### src/rtl/byte_serial_adder_if.sv
// Handshake bundle for byte_serial_adder: input beat stream, result byte stream, status.
// master: the side that feeds operand bytes and consumes result bytes.
// slave: the adder itself. BYTE_SERIAL_ADDER_OVF_EN adds the ovf signal.
interface byte_serial_adder_if;
  logic       cin;
  logic       in_valid;
  logic       in_ready;
  logic [7:0] a_byte;
  logic [7:0] b_byte;
  logic       out_valid;
  logic       out_ready;
  logic [7:0] sum_byte;
  logic       out_last;
  logic       cout;
  logic       busy;
`ifdef BYTE_SERIAL_ADDER_OVF_EN
  logic       ovf;
`endif

  modport master (
    output cin, in_valid, a_byte, b_byte, out_ready,
    input  in_ready, out_valid, sum_byte, out_last, cout, busy
`ifdef BYTE_SERIAL_ADDER_OVF_EN
    , input ovf
`endif
  );

  modport slave (
    input  cin, in_valid, a_byte, b_byte, out_ready,
    output in_ready, out_valid, sum_byte, out_last, cout, busy
`ifdef BYTE_SERIAL_ADDER_OVF_EN
    , output ovf
`endif
  );
endinterface

### src/rtl/byte_serial_adder.sv
// Byte-serial NBYTES-byte adder, LSB byte first, carry chained between beats in carry_q.
// Latency: one cycle from accepted beat to out_valid; one beat per cycle with out_ready high.
// Backpressure: in_ready = !out_valid | out_ready; output registers hold while out_ready is low.
// Optional BYTE_SERIAL_ADDER_OVF_EN adds a signed-overflow flag registered with the last byte.

// 8-bit adder with carry in/out; one beat of the word.
module adder_8_s (
  input  logic [7:0] a,
  input  logic [7:0] b,
  input  logic       cin,
  output logic [7:0] s,
  output logic       cout
);
  assign {cout, s} = {1'b0, a} + {1'b0, b} + {8'd0, cin};
endmodule

module byte_serial_adder #(
  parameter int NBYTES = 4  // legal range 2..16
) (
  input logic                clk,
  input logic                rst,
  byte_serial_adder_if.slave bus
);
  localparam int            CW        = $clog2(NBYTES);
  localparam logic [CW-1:0] LAST_BEAT = CW'(NBYTES - 1);

  logic [CW-1:0] beat_cnt;
  logic          carry_q;
  logic          accept;
  logic          is_last;
  logic          add_cin;
  logic [7:0]    add_s;
  logic          add_cout;

  logic          out_valid_q;
  logic [7:0]    sum_byte_q;
  logic          out_last_q;
  logic          cout_q;

  // The output stage can take a new beat when empty or when it is being drained this cycle.
  assign bus.in_ready = !out_valid_q || bus.out_ready;
  assign accept       = bus.in_valid && bus.in_ready;
  assign is_last      = (beat_cnt == LAST_BEAT);
  // The port carry only enters on the first beat; later beats use the chained carry.
  assign add_cin      = (beat_cnt == '0) ? bus.cin : carry_q;
  assign bus.busy     = (beat_cnt != '0);

  adder_8_s u_add (
    .a    (bus.a_byte),
    .b    (bus.b_byte),
    .cin  (add_cin),
    .s    (add_s),
    .cout (add_cout)
  );

  // Beat position and inter-beat carry advance only on an accepted beat.
  always_ff @(posedge clk or posedge rst) begin
    if (rst) begin
      beat_cnt <= '0;
      carry_q  <= 1'b0;
    end else if (accept) begin
      carry_q  <= add_cout;
      beat_cnt <= is_last ? '0 : beat_cnt + CW'(1);
    end
  end

  // One-deep output register: load on accept, retire on out_ready, otherwise hold.
  always_ff @(posedge clk or posedge rst) begin
    if (rst) begin
      out_valid_q <= 1'b0;
      sum_byte_q  <= 8'd0;
      out_last_q  <= 1'b0;
      cout_q      <= 1'b0;
    end else if (accept) begin
      out_valid_q <= 1'b1;
      sum_byte_q  <= add_s;
      out_last_q  <= is_last;
      cout_q      <= is_last ? add_cout : 1'b0;
    end else if (bus.out_ready) begin
      out_valid_q <= 1'b0;
    end
  end

  assign bus.out_valid = out_valid_q;
  assign bus.sum_byte  = sum_byte_q;
  assign bus.out_last  = out_last_q;
  assign bus.cout      = cout_q;

`ifdef BYTE_SERIAL_ADDER_OVF_EN
  logic msb_carry_in;
  logic ovf_q;

  // Carry into bit 7 is recovered from the sum bit: s7 = a7 ^ b7 ^ c7.
  assign msb_carry_in = add_s[7] ^ bus.a_byte[7] ^ bus.b_byte[7];

  // Overflow is only defined for the MSB byte; it rides along with that byte.
  always_ff @(posedge clk or posedge rst) begin
    if (rst) begin
      ovf_q <= 1'b0;
    end else if (accept) begin
      ovf_q <= is_last ? (msb_carry_in ^ add_cout) : 1'b0;
    end
  end

  assign bus.ovf = ovf_q;
`endif
endmodule
### src/flat_wrapper.sv
// flat-port wrapper written by rule: the top's interface ports become plain ports
module byte_serial_adder_flat 
#(
  parameter int NBYTES = 4                      
)
  (clk, rst, bus_cin, bus_in_valid, bus_a_byte, bus_b_byte, bus_out_ready, bus_in_ready, bus_out_valid, bus_sum_byte, bus_out_last, bus_cout, bus_busy);
  byte_serial_adder_if bus_i ();
  input logic clk;
  input logic rst;
  input wire logic [$bits(bus_i.cin)-1:0] bus_cin;
  input wire logic [$bits(bus_i.in_valid)-1:0] bus_in_valid;
  input wire logic [$bits(bus_i.a_byte)-1:0] bus_a_byte;
  input wire logic [$bits(bus_i.b_byte)-1:0] bus_b_byte;
  input wire logic [$bits(bus_i.out_ready)-1:0] bus_out_ready;
  output wire logic [$bits(bus_i.in_ready)-1:0] bus_in_ready;
  output wire logic [$bits(bus_i.out_valid)-1:0] bus_out_valid;
  output wire logic [$bits(bus_i.sum_byte)-1:0] bus_sum_byte;
  output wire logic [$bits(bus_i.out_last)-1:0] bus_out_last;
  output wire logic [$bits(bus_i.cout)-1:0] bus_cout;
  output wire logic [$bits(bus_i.busy)-1:0] bus_busy;
  assign bus_i.cin = bus_cin;
  assign bus_i.in_valid = bus_in_valid;
  assign bus_i.a_byte = bus_a_byte;
  assign bus_i.b_byte = bus_b_byte;
  assign bus_i.out_ready = bus_out_ready;
  assign bus_in_ready = bus_i.in_ready;
  assign bus_out_valid = bus_i.out_valid;
  assign bus_sum_byte = bus_i.sum_byte;
  assign bus_out_last = bus_i.out_last;
  assign bus_cout = bus_i.cout;
  assign bus_busy = bus_i.busy;
  byte_serial_adder #(.NBYTES(NBYTES)) u_core (.clk(clk), .rst(rst), .bus(bus_i));
endmodule
### config.mk
export PLATFORM = asap7
export DESIGN_NAME = byte_serial_adder_flat
export DESIGN_NICKNAME = d
export VERILOG_FILES = /design/src/rtl/byte_serial_adder_if.sv /design/src/rtl/byte_serial_adder.sv /design/src/flat_wrapper.sv
export SDC_FILE = /design/constraint.sdc
export NUM_CORES = 1
export LEC_CHECK = 0
export ABC_CLOCK_PERIOD_IN_PS = 220
export BUFFER_PORTS_ARGS = -buffer_cell BUFx4_ASAP7_75t_R
export CAP_MARGIN = 30
export CORE_ASPECT_RATIO = 0.7
export CORE_MARGIN = 1
export CORE_UTILIZATION = 30
export CORNER = BC
export CTS_CLUSTER_SIZE = 25
export DETAILED_ROUTE_END_ITERATION = 10
export HOLD_SLACK_MARGIN = 8.0
export PLACE_DENSITY = 0.54
export SYNTH_ARGS = -nofsm -noshare
export SYNTH_HDL_FRONTEND = slang
export SYNTH_SLANG_ARGS = --single-unit
export TNS_END_PERCENT = 100
### constraint.sdc
# times in ps, capacitances in fF
create_clock -name clk -period 220 [get_ports clk]
set_input_delay 11 -clock clk [delete_from_list [all_inputs] [get_ports clk]]
set_output_delay 11 -clock clk [all_outputs]
set_load 3 [all_outputs]
==> results of run 1 <==
## flip-flops by register name, summed over array words and instances (netlist names)
name and cells:
u_core.beat_cnt 2, u_core.bus.cout 1, u_core.bus.out_last 1, u_core.bus.out_valid 1, u_core.bus.sum_byte 8, u_core.carry_q 1
## repair_timing
item / in CTS / in global routing
pin swaps: 4 / 0
endpoints found under the setup margin: 5 / 5
endpoints found under the hold margin: 15 / 0
setup buffers: 0 / 0
gates resized for setup: 0 / 0
hold buffers: 3 / 0
## cells in the mapped netlist (2+ instances only)
| cell type | count | share of area (%) |
|---|---|---|
| AND2x2 | 12 | 6.8 |
| XOR2x2 | 6 | 6.3 |
| AND3x1 | 3 | 1.7 |
| OA211x2 | 2 | 1.5 |
| BUFx2 | 2 | 0.95 |
| FAx1 | 2 | 2.7 |
| AOI211x1 | 2 | 2.3 |
| AOI21x1 | 2 | 1.5 |
| OR3x1 | 2 | 1.1 |
| OA21x2 | 5 | 3.3 |
| DFFASRHQNx1 | 14 | 35 |
| OR2x2 | 4 | 2.3 |
| INVx1 | 15 | 4.3 |
| NAND2x1 | 10 | 5.7 |
| OAI21x1 | 2 | 1.5 |
| XNOR2x2 | 5 | 5.2 |
| MAJx2 | 6 | 5.1 |
| AO21x1 | 6 | 3.4 |
| BUFx6f | 2 | 1.9 |
## layer usage
metal  wire [um]  track usage [%]  vias up
M7             0                0        -
M5            20             2.32        0
M4            24             2.03       19
M2           128             10.7      626
M1             -                -      450
M6             0                0        0
M3           119             6.90       53
## report_power, final
group | switching (mW) | total [mW] | internal [mW]
registers | 0.0183 | 0.148 | 0.130
logic | 0.113 | 0.261 | 0.148
clock network | 0.0331 | 0.0719 | 0.0388
total | 0.165 | 0.482 | 0.317
## worst max-delay path: cells and delay by family (launching register included)
family / cells / cell delay [ps]
compound gates: 2 / 27
flops: 1 / 51
fa+ha+maj: 4 / 85
buf+inv: 2 / 23
simple gates: 2 / 23
xor+xnor: 1 / 26
## cells in the final DEF (no fill, tap or decap), drive strengths merged, types with 3 or more instances in the layout
master / count
DFFASRHQN: 14
MAJ: 6
AO21: 6
OR3: 3
XNOR2: 5
INV: 15
OA21: 5
BUF: 45
TIEHI: 14
NAND2: 11
OR2: 4
XOR2: 6
AND2: 12
AND3: 3
## layout make-up
class,instances,area (um2)
Fill cell,244,26.9
Multi-Input combinational cell,77,8.98
Timing Repair Buffer,41,4.02
Tap cell,42,1.22
Inverter,15,0.656
Clock buffer,4,0.394
Tie cell,14,0.612
Sequential cell,14,5.31
## logic make-up after synthesis
group	count (synthesis)	synth area share, %
other cells	1	0.285
fa+ha+maj	8	7.78
xor+xnor	11	11.5
buf+inv	19	7.12
compound gates	23	17.9
flops	14	34.5
simple gates	35	20.9
## stage by stage
step | power, mW | setup WS [ps]
2_1_floorplan | 0.322 | -33.3
5_1_grt | 0.498 | -35.3
3_5_place_dp | 0.413 | -28.7
3_3_place_gp | 0.412 | -24.4
6_report | 0.482 | -28.0
4_1_cts | 0.485 | -28.8
## worst paths after layout
check                                    start                     end  slack, ps  cells past startpoint
hold / removal                             rst         u_core.bus.cout         13                      3
max in group asynchronous                  rst  u_core.bus.sum_byte[5]        188                      3
setup reg to reg            u_core.beat_cnt[0]  u_core.bus.sum_byte[4]        -28                     11
setup / recovery            u_core.beat_cnt[0]  u_core.bus.sum_byte[4]        -28                     11
hold reg to reg            u_core.bus.out_last     u_core.bus.out_last         38                      1
min in group clk                 bus_b_byte[0]  u_core.bus.sum_byte[0]         14                      4
==> results.py, run 1 <==
metrics = {
    "logic_synthesis": {
        "mappedNetlistArea_um2": 15.4,
        "seq_area_frac_synth_pct": 34.5,
        "synth_cell_types": 28,
        "synth-main-ff-cell": "DFFASRHQNx1",
        "synthCells": 111,
        "synth_warnings": 1,
        "ys_ff_latch": 14,
        "syn_avg_cell_area_um2": 0.138,
        "async_reset_ff_share_pct": 100,
    },
    "cts": {
        "cts.htree.levels": 1,
        "tritoncts": "done",
        "cts.clk_slew.worst_paths_ps": 20,
        "cts_buffers": 3,
        "cts_buffer_depth": 2,
        "clock-sinks": 14,
        "insertion_delay_ps": 32,
        "clock-root-buffer": "BUFx2",
    },
    "floorplanning": {
        "start_util_pct": 32.0,
        "die_w_um": 10.6,
        "rows": 21,
        "die_y_um": 7.99,
        "die-area_um2": 84.3,
        "num_io_pins": 34,
        "coreArea_um2": 48.1,
    },
    "pwr": {
        "vdd_drop_max_v": 0.00443,
        "powerDensity_nw_per_um2": 22700,
        "p_leak_nw": 12.6,
    },
    "worst_setup_path": {
        "critical_path_class": "flip-flop to flip-flop",
        "critPathCaptureType": "flip-flop",
        "cp_slowest_cell": "DFFASRHQNx1",
        "critPathRequiredTime_ps": 241,
        "critPathLaunchType": "flip-flop",
        "critPathMaxStageDelay_ps": 51,
        "worstPathCellList": "NAND2x2, NAND2x1, OA21x2, FAx1, INVx1, FAx1, INVx1, MAJx2, MAJx2, XOR2x2, AO21x1",
        "cp_max_fo": 4,
        "arrival_ps": 269,
    },
    "drt": {
        "ant_nets": 0,
        "drt-initial-drc-count": 0,
        "via_per_inst": 5.55,
        "firstDrtPassIters": 1,
        "drc": 0,
        "wl_per_cell_um": 1.42,
        "routed_wirelength_um": 293,
        "vias": 1148,
    },
    "final_layout": {
        "fin_nets": 189,
        "area_delta_synth_final_pct": 38.0,
        "stdcell_area_um2": 21.2,
        "antenna_cells": 0,
        "fin_cells": 207,
        "final_layout_size_suffix_gt1_share_pct": 53.9,
        "finish.utilization_pct": 44.1,
    },
    "timing": {
        "max_slew.worst_pin.slew_ps": 92.3,
        "slew_headroom_pct": 71.2,
        "final.min_clock_period_ps": 248,
        "fin_skew_ps": 2.19,
        "whs_ps": 13.3,
        "fmax_ghz": 4.03,
        "rsz0062_at_grt": "true",
        "slew_viol_final": 0,
        "setup_viol": 5,
        "min_period_over_period_pct": 113,
        "hold_violations": 0,
        "fin_ws_ps": -28.0,
        "tns_ps": -106,
    },
    "outcome": {
        "violations": "setup timing",
        "status": "finished, violations left",
    },
    "place": {
        "placed_cells": 200,
        "io_buffers": 33,
        "place_hpwl_um": 239,
        "gp_congestion": 0.488,
        "placed_area_um2": 20.6,
    },
    "worst_hold_path": {
        "holdCritPathClass": "primary input to asynchronous set/reset pin",
    },
    "grt": {
        "grt_max_degree": 15,
        "grt-ovfl-total": 0,
        "grt_pass1_wl_um": 483,
        "grt.total_usage_pct": 4.39,
        "grt_pass1_vias": 1070,
    },
    "flow_run": {
        "drv_cap": 0,
    },
}
No activity file was read; power rests on OpenSTA's default activity.
==> inputs of run 2 (changes only) <==
ABC_AREA = 1   (was unset)
GPL_ROUTABILITY_DRIVEN = 0   (was unset)
==> run 2 against run 1 <==
Clock power decreased by 34%. Register-to-register slack better by 24 ps. Sequential power fell by 3%. Setup slack gained 24 ps. Sequential share of layout area decreased by 0.93 points. Non-clock buffer count decreased by 3. Cell count grew 12%. The run still ends with setup timing unresolved. Fmax rose by 11%. Die area increased by 4.6%. Largest cell class unchanged. Area after synthesis rose by 6.0%. Synthesized cell count grew 22%. Wire length rose by 7.2%.
==> results.py, run 2 <==
metrics = {
    "place": {
        "io_buffers": 33,
        "dpl_worst_slack_ps": -6.91,
        "place_hpwl_um": 274,
    },
    "drt": {
        "firstDrtPassIters": 2,
        "drc": 0,
        "wl_per_cell_um": 1.35,
        "routed_wirelength_um": 314,
        "vias": 1154,
        "drt-initial-drc-count": 14,
        "ant_nets": 0,
        "via_per_inst": 4.97,
    },
    "timing": {
        "rsz0062_at_grt": "true",
        "max_slew.worst_pin.slew_ps": 89.7,
        "setup_viol": 2,
        "final.min_clock_period_ps": 224,
        "fin_ws_ps": -4.31,
        "fin_skew_ps": 1.55,
        "fmax_ghz": 4.46,
        "min_period_over_period_pct": 102,
        "hold_violations": 0,
        "slew_headroom_pct": 72.0,
        "slew_viol_final": 0,
    },
    "floorplanning": {
        "start_util_pct": 31.3,
        "die_w_um": 10.8,
        "die-area_um2": 88.2,
        "die_y_um": 8.16,
        "num_io_pins": 34,
        "coreArea_um2": 52.0,
        "rows": 22,
    },
    "logic_synthesis": {
        "synth-main-ff-cell": "DFFASRHQNx1",
        "async_reset_ff_share_pct": 100,
        "synthCells": 135,
        "yosysMostFrequentCell": "INVx1",
        "synth_warnings": 1,
        "synth_top_cell_by_area": "DFFASRHQNx1",
        "ys_top_cells_by_area": "DFFASRHQNx1 (33%), XOR2x2 (9.8%), NAND2x1 (9.1%)",
        "synth.top_cell.area_share_pct": 32.6,
        "seq_area_frac_synth_pct": 32.6,
        "mappedNetlistArea_um2": 16.3,
        "synth_cell_types": 17,
        "ys_ff_latch": 14,
        "synthTopCellsByCount": "INVx1 (31), NAND2x1 (17), NOR2x1 (16)",
        "syn_avg_cell_area_um2": 0.121,
    },
    "outcome": {
        "violations": "setup timing",
        "status": "finished, violations left",
    },
    "cts": {
        "cts_setup_buffers": 0,
        "cts.clk_slew.worst_paths_ps": 17,
        "insertion_delay_ps": 30,
        "cts_buffers": 3,
        "clock-root-buffer": "BUFx2",
        "cts_resized": 0,
        "cts_buffer_depth": 2,
        "tritoncts": "done",
        "clock-sinks": 14,
        "cts.htree.levels": 1,
    },
    "worst_setup_path": {
        "r2r-end": "u_core.bus.sum_byte[4]",
        "regToRegStartpoint": "u_core.beat_cnt[1]",
        "critPathRequiredTime_ps": 239,
        "r2r_cells": 10,
        "critical_path_class": "flip-flop to flip-flop",
        "critPathCaptureType": "flip-flop",
        "critPathLaunchType": "flip-flop",
        "cp_max_fo": 3,
        "arrival_ps": 244,
        "timing.reg2reg.setup_slack_ps": -4,
    },
    "grt": {
        "grt_max_degree": 15,
        "grt_pass1_vias": 1212,
        "grt.total_usage_pct": 4.82,
        "grt-ovfl-total": 0,
        "grt_pass1_wl_um": 540,
    },
    "pwr": {
        "p_leak_nw": 11.8,
        "vdd_drop_max_v": 0.00640,
        "p_total_mw": 0.454,
        "powerDensity_nw_per_um2": 20600,
    },
    "final_layout": {
        "layout_common_cells": "BUFx4 (33), INVx1 (30), NAND2x1 (17)",
        "fin_nets": 213,
        "area_delta_synth_final_pct": 35.2,
        "layout_commonest_cell": "BUFx4",
        "antenna_cells": 0,
        "final_layout_size_suffix_gt1_share_pct": 33.0,
        "largest_reg_flops": 8,
    },
    "flow_run": {
        "drv_cap": 0,
    },
    "worst_hold_path": {
        "holdCritPathClass": "primary input to asynchronous set/reset pin",
    },
}
-- run 2: cell count changes after synthesis, sizes merged, moves of 5 or more --
cell	change
AND2	-8
AO21	+8
AOI21	+6
INV	+17
MAJ	-5
NAND2	+7
NOR2	+15
OA21	-5
OAI21	+7
-- run 2: worst max path at each step --
stage | startpoint | depth (start not counted) | to
after floorplan | u_core.beat_cnt[0] | 10 | u_core.bus.sum_byte[6]
after global placement | u_core.beat_cnt[0] | 10 | u_core.bus.sum_byte[4]
after detailed placement | u_core.beat_cnt[0] | 10 | u_core.bus.sum_byte[4]
after CTS | u_core.beat_cnt[1] | 10 | u_core.bus.sum_byte[6]
after global routing | u_core.beat_cnt[1] | 10 | u_core.bus.sum_byte[6]
final | u_core.beat_cnt[1] | 10 | u_core.bus.sum_byte[4]
-- run 2: cell families after synthesis --
group,Yosys count,synth area share (%)
AND/OR/NAND/NOR,40,21.8
buffers and inverters,33,9.49
AO/OA/AOI/OAI,31,19.7
flip-flops,14,32.6
XOR/XNOR,13,12.8
adder cells (fa/ha/maj),3,3.31
other,1,0.269
-- run 2: worst max-delay path: stages (launching register included) --
cell and delay, ps:
DFFASRHQNx1 47, AND2x2 19, INVx2 5, AO21x1 19, FAx1 21, INVx1 13
FAx1 24, BUFx3 20, OAI21x1 7, XOR2x2 24, AO21x1 12
-- run 2: report_power, final --
group | total [mW] | switching, mW | internal [mW]
sequential | 0.144 | 0.0173 | 0.127
clock | 0.0477 | 0.0292 | 0.0185
combinational | 0.262 | 0.126 | 0.136
-- run 2: per-layer routing --
metal	vias up	routed length (um)	global-route usage (%)	part of all wire, %
M1	493	-	-	-
M2	597	128	10.4	41
M3	49	151	9.50	48
M4	15	23	2.36	7.3
M5	0	10	1.25	3.2
M6	0	0	0	0
M7	-	0	0	0
-- run 2: through the flow --
step                      hold slack [ps]  instances  setup TNS, ps  utilization, %  instance area [um2]
after CTS                            14.9        232          -8.28            42.4                 22.0
after floorplan                      12.3        148          -10.5               -                 16.9
final                                14.3        232          -7.96            42.4                 22.0
after detailed placement             33.3        226          -9.20            41.5                 21.6
after global routing                 14.1        232          -38.3            42.4                 22.0
after global placement               33.3        226          -2.28            41.5                 21.6
-- run 2: cell type report --
| type | instances | area, um2 |
|---|---|---|
| well taps | 44 | 1.28 |
| flip-flops and latches | 14 | 5.31 |
| fillers | 301 | 29.9 |
| inverters | 32 | 1.44 |
| clock buffers | 3 | 0.219 |
| multi-input cells | 87 | 9.39 |
| repair buffers | 38 | 3.76 |
| tie cells | 14 | 0.612 |
-- run 2: repair_timing --
item                                   in CTS  in global routing
endpoints found under the hold margin      18                  0
setup endpoints to repair                   4                  6
pin swaps                                   5                  1
hold buffers                                3                  0
==> inputs of run 3 (changes only) <==
CORE_UTILIZATION = 48   (was 30)
PLACE_DENSITY = 0.77   (was 0.54)
==> run 3 against run 2 <==
The run now ends clean. Sequential share of layout area increased by 0.13 points. Hold slack got worse by 2.1 ps. First-iteration DRC count shrank 71%. Via count up 4.9%. Fmax up 2.2%. Non-clock buffer count did not move. Flip-flop and latch count stayed put. Register-to-register slack better by 5 ps. Cell count is 3.9% lower. Count of clock-buffer cells in the layout increased by 1. Critical endpoint unchanged.
==> results.py, run 3 (same netlist as run 2, synthesis figures left out) <==
metrics = {
    "worst_setup_path": {
        "worstPathCellList": "AND2x2, INVx2, AO21x1, FAx1, INVx1, FAx1, BUFx3, OAI21x1, XOR2x2, AO21x1",
        "critPathRequiredTime_ps": 242,
        "critical_path_class": "flip-flop to flip-flop",
        "critPathMaxStageDelay_ps": 47,
        "arrival_ps": 241,
        "cp_max_fo": 3,
        "cp_slowest_cell": "DFFASRHQNx1",
        "critPathLaunchType": "flip-flop",
        "critPathCaptureType": "flip-flop",
    },
    "cts": {
        "cts_setup_buffers": 0,
        "insertion_delay_ps": 32,
        "clock-sinks": 14,
        "cts.clk_slew.worst_paths_ps": 20,
        "clock-root-buffer": "BUFx2",
        "cts_buffers": 3,
        "cts_resized": 0,
        "cts.htree.levels": 1,
        "cts_buffer_depth": 2,
        "tritoncts": "done",
    },
    "timing": {
        "fmax_ghz": 4.56,
        "fin_skew_ps": 2.41,
        "max_slew.worst_pin.slew_ps": 88.4,
        "slew_viol_final": 0,
        "rsz0062_at_grt": "true",
        "hold_violations": 0,
        "min_period_over_period_pct": 99.8,
        "final.min_clock_period_ps": 220,
        "setup_viol": 0,
        "slew_headroom_pct": 72.4,
        "tns_ps": 0,
    },
    "final_layout": {
        "final_layout_size_suffix_gt1_share_pct": 33.3,
        "fin_nets": 213,
        "layout_common_cells": "BUFx4 (33), INVx1 (30), NAND2x1 (17)",
        "area_delta_synth_final_pct": 34.5,
        "antenna_cells": 0,
        "largest_reg_flops": 8,
        "stdcell_area_um2": 21.9,
        "layout_commonest_cell": "BUFx4",
    },
    "pwr": {
        "vdd_drop_max_v": 0.00548,
        "power.internal_mw": 0.301,
        "p_total_mw": 0.477,
        "powerDensity_nw_per_um2": 21800,
        "seqPwrFrac_pct": 30.1,
        "p_switching_mw": 0.175,
        "p_leak_nw": 12.0,
        "p_clk_share_pct": 15.2,
        "p_comb_share_pct": 54.8,
        "switching_share_pct": 36.8,
    },
    "grt": {
        "grt-ovfl-total": 0,
        "grt_max_degree": 15,
        "grt_pass1_wl_um": 511,
        "grt_pass1_vias": 1196,
        "grt.total_usage_pct": 6.53,
    },
    "drt": {
        "routed_wirelength_um": 297,
        "firstDrtPassIters": 2,
        "ant_nets": 0,
        "vias": 1210,
        "drt-initial-drc-count": 4,
        "wl_per_cell_um": 1.33,
        "via_per_inst": 5.43,
        "drc": 0,
    },
    "floorplanning": {
        "die_w_um": 8.96,
        "num_io_pins": 34,
        "die_y_um": 6.87,
        "start_util_pct": 51.3,
        "rows": 17,
        "die-area_um2": 61.6,
        "coreArea_um2": 31.7,
    },
    "place": {
        "placed_area_um2": 21.3,
        "io_buffers": 33,
        "place_hpwl_um": 252,
    },
    "worst_hold_path": {
        "holdCritPathClass": "primary input to asynchronous set/reset pin",
    },
    "flow_run": {
        "drv_cap": 0,
    },
    "outcome": {
        "status": "complete, no violations",
    },
}
## run 3: repair_timing
action                                 CTS  global route
setup endpoints to repair                1             2
endpoints found under the hold margin   18             0
hold buffers                             3             0
pin swaps                                2             0
## run 3: power groups by stage
stage	clock (mW)	sequential (mW)	combinational (mW)
CTS	0.0724	0.144	0.263
finish	0.0722	0.143	0.261
global route	0.0758	0.145	0.272
floorplan	0	0.144	0.183
detailed placement	0	0.146	0.262
global placement	0	0.145	0.260
## run 3: routing by layer
metal | share of wire (%) | wire length [um] | track usage (%)
M7 | 0 | 0 | 0
M6 | 0 | 0 | 0
M5 | 5.1 | 15 | 2.77
M4 | 9.8 | 29 | 2.79
M3 | 46 | 137 | 12.5
M2 | 39 | 115 | 14.0
## run 3: layout make-up
cell class                      instances  area, um2
Fill cell                             196       9.83
Multi-Input combinational cell         87       9.39
Sequential cell                        14       5.31
Timing Repair Buffer                   38       3.76
Inverter                               32       1.44
Tap cell                               34      0.991
Tie cell                               14      0.612
Clock buffer                            4      0.394
## run 3: through the flow
stage               utilization (%)  setup WS, ps  hold slack, ps  cells
finish                         69.0         0.491            12.2    223
global route                   69.0         -5.54            12.6    223
CTS                            69.0        -0.108            12.6    223
detailed placement             67.1         -1.88            33.2    216
global placement               67.1        -0.147            33.4    216
floorplan                         -         -9.63            12.3    148
## run 3: path summary, 6_finish.rpt
path	slack (ps)	startpoint	cells after the start	to
max in group asynchronous	191	rst	3	u_core.carry_q
hold reg to reg	47	u_core.bus.cout	2	u_core.bus.cout
setup reg to reg	0.5	u_core.beat_cnt[0]	10	u_core.bus.sum_byte[4]
min in group clk	13	bus_in_valid	4	u_core.bus.sum_byte[6]
hold / removal	12	rst	3	u_core.bus.sum_byte[1]
setup / recovery	0.5	u_core.beat_cnt[0]	10	u_core.bus.sum_byte[4]
## run 3: critical path: cells and delay by family (launching register included)
family | cells | cell delay [ps]
xor gates and xnor gates | 1 | 24
DFF | 1 | 47
buffers and inverters | 3 | 38
and+or+nand+nor | 1 | 19
adders and majority gates | 2 | 42
AOI/OAI and AO/OA | 3 | 37
